File: src/rtl/sram_pkg.sv
// Shared sizing constants and word type for the serially loaded SRAM block.
package sram_pkg;

    localparam int SRAM_ROWS = 16;
    localparam int SRAM_COLS = 8;

    typedef logic [SRAM_COLS-1:0] word_t;

endpackage : sram_pkg

File: src/rtl/sram_sipo.sv
// Serial-in parallel-out write-data loader. Shifting runs at half the clock
// rate: each serial bit is held for two clocks and captured on the second.
module sram_sipo
    import sram_pkg::*;
#(
    parameter int COLS = SRAM_COLS
) (
    input  logic            clk,
    input  logic            arst_n,
    input  logic            serial_in,
    input  logic            shift,
    output logic [COLS-1:0] wdata
);

    logic phase_r;
    logic [COLS-1:0] wdata_r;

    // Phase toggle and MSB-first shift on every second clock while shift is held
    always_ff @(posedge clk or negedge arst_n) begin
        if (!arst_n) begin
            phase_r <= 1'b0;
            wdata_r <= {COLS{1'b0}};
        end else if (shift) begin
            phase_r <= ~phase_r;
            if (phase_r) begin
                wdata_r <= {wdata_r[COLS-2:0], serial_in};
            end
        end else begin
            phase_r <= 1'b0;
        end
    end

    assign wdata = wdata_r;

endmodule : sram_sipo

File: src/rtl/sram_top.sv
// Small SRAM with a serially loaded write-data register, one-cycle registered
// reads and read-before-write behaviour when both strobes coincide.
module sram_top
    import sram_pkg::*;
#(
    parameter int ROWS = SRAM_ROWS,
    parameter int COLS = SRAM_COLS
) (
    input  logic                    clk,
    input  logic                    arst_n,
    input  logic                    serial_in,
    input  logic                    shift,
    input  logic                    w_en,
    input  logic                    r_en,
    input  logic [$clog2(ROWS)-1:0] addr,
    output logic                    data_valid,
    output logic [COLS-1:0]         data_out
);

    localparam int AW = $clog2(ROWS);

    logic [COLS-1:0] wdata_s;
    logic [COLS-1:0] mem_r [ROWS];
    logic [COLS-1:0] data_out_r;
    logic            data_valid_r;

    sram_sipo #(
        .COLS (COLS)
    ) u_sipo (
        .clk       (clk),
        .arst_n    (arst_n),
        .serial_in (serial_in),
        .shift     (shift),
        .wdata     (wdata_s)
    );

    // Storage array: cleared by reset, written from the pre-shift write-data word
    always_ff @(posedge clk or negedge arst_n) begin
        if (!arst_n) begin
            for (int i = 0; i < ROWS; i++) begin
                mem_r[i[AW-1:0]] <= {COLS{1'b0}};
            end
        end else if (w_en) begin
            mem_r[addr] <= wdata_s;
        end
    end

    // Registered read port; non-blocking read returns contents before a same-edge write
    always_ff @(posedge clk or negedge arst_n) begin
        if (!arst_n) begin
            data_out_r   <= {COLS{1'b0}};
            data_valid_r <= 1'b0;
        end else if (r_en) begin
            data_out_r   <= mem_r[addr];
            data_valid_r <= 1'b1;
        end else begin
            data_valid_r <= 1'b0;
        end
    end

    assign data_out   = data_out_r;
    assign data_valid = data_valid_r;

endmodule : sram_top

File: config.mk
export PLATFORM = ihp-sg13g2
export DESIGN_NAME = sram_top
export DESIGN_NICKNAME = d
export VERILOG_FILES = /design/src/rtl/sram_pkg.sv /design/src/rtl/sram_sipo.sv /design/src/rtl/sram_top.sv
export SDC_FILE = /design/constraint.sdc
export NUM_CORES = 1
export LEC_CHECK = 0
export BUFFER_PORTS_ARGS = -buffer_cell sg13g2_buf_2
export CORE_UTILIZATION = 61
export DETAILED_ROUTE_END_ITERATION = 6
export GPL_TIMING_DRIVEN = 1
export PLACE_DENSITY_LB_ADDON = 0.12
export SYNTH_ARGS = -nofsm -noshare
export SYNTH_HDL_FRONTEND = slang
export SYNTH_HIERARCHICAL = 1
export SYNTH_SLANG_ARGS = --single-unit
File: constraint.sdc
create_clock -name clk -period 1.2 [get_ports clk]
set_input_delay 0.24 -clock clk [delete_from_list [all_inputs] [get_ports clk]]
set_output_delay 0.24 -clock clk [all_outputs]
set_load 0.1 [all_outputs]
==> metrics.csv, run 1 <==
metric,value,unit
Synth warnings,4,
normalized max-slew margin,90.6,%
Die X,177,microns
critical path required time,0.96,ns
GRT Util Overall,9.37,%
First DRT Iteration DRCs,157,
port bufs,18,
grt Metal2 use,22.9,%
clock transition at the registers of the reported paths,0.03,ns
vias per cell,6.90,
syn nets,463,
Mean Syn Cell Area,27.2,sq um
Worst path max stage delay,0.23,ns
Starting Density,62.2,%
post-cts gate resize count,0,
number of global-route vias before repair,4498,
total gr overflow,0,
largest net degree at the start of global routing,17,
first-pass GRT wire length,32.7,mm
final setup fails,0,
Max-Cap Viols,0,
sequential fraction of the synthesis area,58.1,%
ANT cells,0,
later-pin clock latency in the skew report,0.37,ns
# rows,37,
DP Worst Slack,-0.0303,ns
boundary pin count,19,
H-tree levels,5,
netlist area before placement,0.0123,sq mm
Pre-antenna DRT Iters,4,
TritonCTS buffer count,49,
Yosys top cell by area,dfrbpq_1,
Root Buffer,buf_8,
slowest CP cell,buf_2,
core area,0.0198,sq mm
worst vdd ir,15.4,mV
CP Buf/Inv Count,1,
placed wire-length estimate,14.6,mm
DRC errors left,0,
fin util,73.3,%
crit-path cells,buf_2,
RSZ-0062 raised after global routing,no,
critical path startpoint category,register,
FILL cells,743,
CP arrival,0.79,ns
most frequent cells in the layout,"mux2_1 (149), dfrbpq_1 (146), buf_8 (55), buf_1 (48), buf_2 (33)",
Final nets,573,
Metal4 usage,0,%
CTS tree,built,
initial antenna violation count,0,
via count,3968,
Area contributors post-synth,"dfrbpq_1 (58%), mux2_1 (22%), mux4_1 (8.0%), buf_4 (2.0%), buf_8 (1.5%)",
Cells after Synth,453,
gpl congestion,0.454,
share of cells above drive strength 1,19.8,%
synth unique cells,22,
hold_buf cts,1,
fin crit period,1.03,ns
most used routing layer,Metal2,
Tap Count,0,
Metal3 GRT Util,15.3,%
"commonest non-fill, non-tap cell in the layout",mux2_1,
clk buf depth,3,
worst setup margin,0.171,ns
WL final,20.8,mm
CP max FO,2,
share of the synthesized area in the top cell type,58.1,%
failing checks,fanout limit,
Setup crit end kind,output port,
Worst path top cell family by delay,buffers and inverters,
Post-CTS Repair Setup Buffers,0,
worst-margin pin slew,0.236,ns
max-fanout violation count,1,
final hold violations,0,
Pleak,0.467,uW
crit share post-route,85.7,%
Power Dens Cells,1240,mW/mm^2
fmax,0.972,GHz
Routed wire per std cell,36.1,microns
DIE AREA,0.0313,sq mm
DIE HEIGHT,177,microns
TNS Setup,0,ns
Worst Skew,0.0140,ns
post-route ant nets,0,
Area Overhead vs Synth,17.9,%
status,"complete, but fails checks",
#FFs+latches synth,146,
Tightest Hold Check Type,input pin to register,
Crit Path Class,register to output port,
fin. max-slew vios,0,
Clock Sinks,146,
==> metrics by stage <==
stage	hold WS (ns)	total power [uW]	cells	area [sq um]
3_3_place_gp	0.248	12100	511	12900
5_1_grt	0.0315	18500	575	14500
4_1_cts	0.0222	17900	575	14500
6_report	0.0429	17900	575	14500
2_1_floorplan	0.238	11400	453	12300
3_5_place_dp	0.254	12200	511	12900
==> layout make-up <==
class	count	area, sq um	share of cell area, %
Multi-Input combinational cell	251	4470	30.8
Clock buffer	49	1500	10.4
Clock inverter	14	76.2	0.525
Sequential cell	146	7150	49.3
Timing Repair Buffer	108	1270	8.77
Inverter	7	38.1	0.263
==> cell families after synthesis <==
family	synth area share (%)
muxes	30.0
DFF	58.1
and+or+nand+nor	4.79
buffers and inverters	5.60
AOI/OAI and AO/OA	1.48
==> synthesized netlist by cell type <==
library cell,number
buf_2,2
nor2_2,1
nand2_2,1
inv_1,7
mux4_1,26
nand3b_1,8
nand2_1,10
nor2b_1,4
buf_16,1
buf_8,8
buf_1,21
nor2_1,12
nand3_1,1
nor3_2,4
mux2_1,149
nand2b_1,9
o21ai_1,1
and2_1,3
dfrbpq_1,146
a22oi_1,16
and4_1,6
buf_4,17
==> report_power, final <==
group	internal [uW]	total [uW]	switching, uW
clock network	3980	5710	1730
logic	1390	2530	1140
registers	8990	9680	686
total	14400	17900	3550
==> worst paths after layout <==
| check | cells after the start | slack [ns] | start | end |
|---|---|---|---|---|
| max | 1 | 0.17 | data_out[7] | data_out[7] |
| min | 2 | 0.04 | shift | u_sipo/phase_r |
| max reg2reg | 4 | 0.38 | mem_r[15] | data_out[7] |
| min reg2reg | 1 | 0.26 | u_sipo/phase_r | u_sipo/phase_r |
| max in group asynchronous | 3 | 0.61 | arst_n | mem_r[77] |
| min in group asynchronous | 2 | 0.26 | arst_n | mem_r[89] |
==> registers in the layout, summed over array words and instances (netlist names) <==
name and flops:
u_sipo/phase_r 1, u_sipo/wdata 8, mem_r 128, data_out 8, data_valid 1
==> routing by layer <==
| layer | wire length, microns | vias to the layer above |
|---|---|---|
| Metal5 | 0 | - |
| Metal3 | 9390 | 52 |
| Metal1 | - | 2014 |
| Metal2 | 10900 | 1902 |
| Metal4 | 415 | 0 |
(Power assumes the default switching activity.)
==> run 2, diff against run 1 <==
--- a/config.mk
+++ b/config.mk
@@ -5,6 +5,7 @@
 export SDC_FILE = /design/constraint.sdc
 export NUM_CORES = 1
 export LEC_CHECK = 0
+export ABC_AREA = 1
 export BUFFER_PORTS_ARGS = -buffer_cell sg13g2_buf_2
 export CORE_UTILIZATION = 61
 export DETAILED_ROUTE_END_ITERATION = 6
==> run 2 against run 1 <==
The run still ends with fanout limit unresolved; register-to-register slack worse by 0.11 ns; critical path depth unchanged; worst setup slack got worse by 0.041 ns; synthesized area is 5.9% higher; synthesized cell count up 82%; worst hold slack improved by 0.028 ns; via count up 58%; sequential power down 13%; fmax down 3.8%; combinational power down 26%; sequential cell count unchanged; largest cell class unchanged.
==> metrics.csv, run 2 <==
metric,value,unit
total power,16000,uW
Final nets,995,
Root Buffer,buf_8,
hold_ws,0.0706,ns
Tightest Hold Check Type,input pin to register,
normalized max-slew margin,88.0,%
share of cells above drive strength 1,17.4,%
later-pin clock latency in the skew report,0.37,ns
Tap Count,0,
Setup crit end kind,output port,
placed wire-length estimate,19.8,mm
gpl congestion,0.483,
Pleak,0.460,uW
post-cts gate resize count,0,
critical path required time,0.96,ns
Synth top cells by count,"nand2_1 (257), dfrbpq_1 (146), nor2_1 (116)",
synth unique cells,20,
CP max FO,2,
status,"complete, but fails checks",
Metal2 WL,14.0,mm
worst vdd ir,14.7,mV
worst reg-to-reg setup slack,0.27,ns
Synth warnings,4,
Pre-antenna DRT Iters,5,
Clock Sinks,146,
predominant post-synthesis flop cell,dfrbpq_1,
port bufs,18,
clock transition at the registers of the reported paths,0.03,ns
Yosys top cell by area,dfrbpq_1,
most frequent cell after synthesis,nand2_1,
TritonCTS buffer count,49,
netlist area before placement,0.0130,sq mm
max-fanout violation count,1,
# rows,38,
fin crit period,1.07,ns
Clock power frac,35.9,%
syn nets,836,
Reg power frac,52.5,%
core area,0.0209,sq mm
hold depth,3,
TNS Setup,0,ns
DRC errors left,0,
boundary pin count,19,
Crit Path Class,register to output port,
clk buf depth,3,
worst-margin pin slew,0.300,ns
min-delay src,serial_in,
total gr overflow,0,
sequential fraction of the synthesis area,54.9,%
Power Dens Cells,1040,mW/mm^2
worst setup margin,0.131,ns
GRT Util Overall,11.2,%
critical path startpoint category,register,
Worst R2R Start,mem_r[35],
H-tree levels,5,
Routed wire per std cell,26.8,microns
CP arrival,0.83,ns
crit share post-route,89.1,%
ANT cells,0,
Largest register FFs,128,
Max-Cap Viols,0,
Mean Syn Cell Area,15.8,sq um
Cells after Synth,826,
Routed Metal4 length,1.21,mm
"commonest non-fill, non-tap cell in the layout",nand2_1,
Worst R2R End,data_out[3],
Top reg by flops,mem_r,
RSZ-0062 raised after global routing,no,
DIE HEIGHT,181,microns
#FFs+latches synth,146,
hold worst-path end,u_sipo/wdata[0],
fin. max-slew vios,0,
final hold violations,0,
DIE AREA,0.0328,sq mm
R2R depth,8,
post-route ant nets,0,
Area Overhead vs Synth,18.7,%
CP Buf/Inv Count,1,
number of global-route vias before repair,6225,
Starting Density,62.4,%
CTS tree,built,
most frequent cells in the layout,"nand2_1 (257), dfrbpq_1 (146), nor2_1 (116), o21ai_1 (80), nand3_1 (74)",
fin util,74.0,%
share of the synthesized area in the top cell type,54.9,%
First DRT Iteration DRCs,384,
Area contributors post-synth,"dfrbpq_1 (55%), nand2_1 (14%), nor2_1 (6.5%), o21ai_1 (5.6%), nand3_1 (5.2%)",
vias per cell,6.27,
WL final,26.8,mm
Sw Ratio,21.2,%
wire length on Metal3,11.5,mm
failing checks,fanout limit,
via count,6251,
initial antenna violation count,0,
Worst path max stage delay,0.24,ns
internal power,12600,uW
crit-path cells,buf_2,
FILL cells,907,
Comb pwr share,11.6,%
Worst Skew,0.00576,ns
first-pass GRT wire length,42.3,mm
fmax,0.935,GHz
Worst path top cell family by delay,buffers and inverters,
Psw,3390,uW
DP Worst Slack,-0.188,ns
Die X,181,microns
final setup fails,0,
largest net degree at the start of global routing,17,
slowest CP cell,buf_2,
## run 2: logic make-up (layout without fill, tap and decap cells)
group	after synthesis	count (layout)	share of synthesized area, %
compound gates	128	128	9.16
buf+inv	67	238	6.91
flops	146	146	54.9
simple gates	485	485	29.1
## run 2: worst max path at each step
stage                 from     endpoint  slack [ns]  cells after the start
3_3_place_gp       addr[1]  data_out[6]       -0.18                     12
2_1_floorplan      addr[1]   mem_r[125]        0.14                      7
3_5_place_dp       addr[1]  data_out[6]       -0.19                     12
4_1_cts        data_out[2]  data_out[2]        0.09                      1
6_report       data_out[2]  data_out[2]        0.13                      1
5_1_grt        data_out[2]  data_out[2]        0.07                      1
## run 2: final cells by class
type	count	area, sq um	area share (%)
sequential	146	7150	46.2
multi-input combinational	613	4980	32.2
timing repair buffer	158	1640	10.6
clock buffer	49	1500	9.73
inverter	17	112	0.727
clock inverter	14	76.2	0.493
## run 2: stage by stage
stage	std cells	area [sq um]
finish	997	15500
global route	997	15500
CTS	997	15500
detailed placement	933	13900
global placement	933	13900
floorplan	826	13000
## run 2: power by group through the flow
stage	registers, uW	clock network, uW	logic [uW]
2_1_floorplan	8500	0	1020
3_3_place_gp	8420	0	1760
3_5_place_dp	8450	0	1830
4_1_cts	8410	5770	1850
5_1_grt	8480	6010	2060
6_report	8410	5750	1860
## run 2: layer usage
metal,GRT usage (%),share of wire [%],vias up
Metal5,0,0,-
Metal4,0.177,4.5,0
Metal3,16.6,43,175
Metal2,29.6,52,2955
Metal1,-,-,3121
## run 2: what timing repair did
item	CTS	global route
endpoints found under the hold margin	1	0
setup buffers	0	0
hold buffers	1	0
==> run 3, diff against run 2 <==
--- a/config.mk
+++ b/config.mk
@@ -5,8 +5,7 @@
 export SDC_FILE = /design/constraint.sdc
 export NUM_CORES = 1
 export LEC_CHECK = 0
-export ABC_AREA = 1
-export BUFFER_PORTS_ARGS = -buffer_cell sg13g2_buf_2
+export BUFFER_PORTS_ARGS = -buffer_cell sg13g2_buf_4
 export CORE_UTILIZATION = 61
 export DETAILED_ROUTE_END_ITERATION = 6
 export GPL_TIMING_DRIVEN = 1
==> run 3 against run 2 <==
The flow still finishes with violations (fanout limit); non-clock buffer count is 57 lower; critical path depth stayed put; utilization fell by 0.74 points; die area down 4.5%; critical path type unchanged; worst setup slack better by 0.077 ns; register-to-register slack gained 0.09 ns; cell area down 6.1%; worst hold slack got worse by 0.031 ns; wire length shrank 23%; global-route usage shrank 1.9 points; clock skew rose by 0.0094 ns.
==> metrics.csv, run 3 (same netlist as run 1, synthesis figures left out) <==
metric,value,unit
# rows,37,
largest net degree at the start of global routing,17,
worst-margin pin slew,0.250,ns
Pre-antenna DRT Iters,4,
Sw Ratio,19.8,%
min-delay src,shift,
hold worst-path end,u_sipo/phase_r,
Worst Skew,0.0151,ns
DRC errors left,0,
WL final,20.6,mm
DIE AREA,0.0313,sq mm
First DRT Iteration DRCs,176,
CP Buf/Inv Count,1,
total gr overflow,0,
Tightest Hold Check Type,input pin to register,
Root Buffer,buf_8,
Worst path max stage delay,0.21,ns
clock transition at the registers of the reported paths,0.03,ns
Largest register FFs,128,
Comb pwr share,14.1,%
fin. max-slew vios,0,
Routed wire per std cell,36.3,microns
fmax,1.01,GHz
gpl congestion,0.452,
fin util,73.3,%
critical path startpoint category,register,
Worst Setup SP,data_out[7],
R2R depth,4,
crit share post-route,82.6,%
via count,3959,
Psw,3540,uW
Clock power frac,31.8,%
TritonCTS buffer count,49,
slowest CP cell,dfrbpq_1,
DP Worst Slack,0.0459,ns
fin cells,568,
Starting Density,62.2,%
status,"complete, but fails checks",
first-pass GRT wire length,32.3,mm
normalized max-slew margin,90.0,%
CTS tree,built,
Crit Path Class,register to output port,
hold_buf cts,1,
Post-CTS Repair Setup Buffers,0,
CP arrival,0.75,ns
Reg power frac,54.1,%
Clock Sinks,146,
fin crit period,0.992,ns
placed cells,504,
Die X,177,microns
"commonest non-fill, non-tap cell in the layout",mux2_1,
worst reg-to-reg setup slack,0.36,ns
GRT Util Overall,9.35,%
failing checks,fanout limit,
CP max FO,2,
Tap Count,0,
Worst R2R Start,mem_r[15],
post-cts gate resize count,0,
worst setup margin,0.208,ns
later-pin clock latency in the skew report,0.37,ns
clk buf depth,3,
initial antenna violation count,0,
worst vdd ir,10.7,mV
Pleak,0.474,uW
Top reg by flops,mem_r,
ANT cells,0,
most frequent cells in the layout,"mux2_1 (149), dfrbpq_1 (146), buf_8 (51), buf_1 (41), mux4_1 (26)",
Area Overhead vs Synth,17.9,%
post-route ant nets,0,
Worst path top cell family by delay,flip-flops,
internal power,14400,uW
port bufs,18,
final hold violations,0,
placed wire-length estimate,14.3,mm
crit-path cells,buf_4,
TNS Setup,0,ns
DIE HEIGHT,177,microns
critical path required time,0.96,ns
share of cells above drive strength 1,20.1,%
Final nets,566,
boundary pin count,19,
Setup crit end kind,output port,
RSZ-0062 raised after global routing,no,
Worst R2R End,data_out[7],
core area,0.0198,sq mm
Power Dens Cells,1240,mW/mm^2
final setup fails,0,
vias per cell,6.97,
max-fanout violation count,1,
number of global-route vias before repair,4406,
hold depth,2,
Max-Cap Viols,0,
H-tree levels,5,
[run 3: metal layers]
metal | wire (microns) | vias up | GRT usage, %
Metal1 | - | 2001 | -
Metal2 | 10800 | 1898 | 23.2
Metal3 | 9360 | 60 | 15.1
Metal4 | 506 | 0 | 0
Metal5 | 0 | - | 0
[run 3: cell type report]
type                    instances  area (sq um)
inverters                       7          38.1
fillers                       707          5290
flip-flops and latches        146          7150
clock buffers                  49          1500
repair buffers                101          1280
multi-input cells             251          4470
clock inverters                14          76.2
[run 3: through the flow]
step | hold slack (ns) | instance area [sq um] | total power (uW)
floorplan | 0.238 | 12300 | 11400
global placement | 0.248 | 12900 | 12200
detailed placement | 0.254 | 12900 | 12300
CTS | 0.0185 | 14500 | 18000
global route | 0.0140 | 14500 | 18600
finish | 0.0401 | 14500 | 17900
[run 3: worst max path at each step]
stage / to / cells after the start
after global routing: data_out[4] / 1
after detailed placement: mem_r[125] / 6
after global placement: mem_r[51] / 6
final: data_out[7] / 1
after CTS: data_out[7] / 1
after floorplan: data_out[1] / 6
[run 3: power groups by stage]
stage,clock [uW],combinational (uW),sequential (uW)
6_report,5710,2530,9710
5_1_grt,5980,2730,9860
2_1_floorplan,0,1750,9670
4_1_cts,5730,2540,9720
3_3_place_gp,0,2470,9710
3_5_place_dp,0,2510,9760
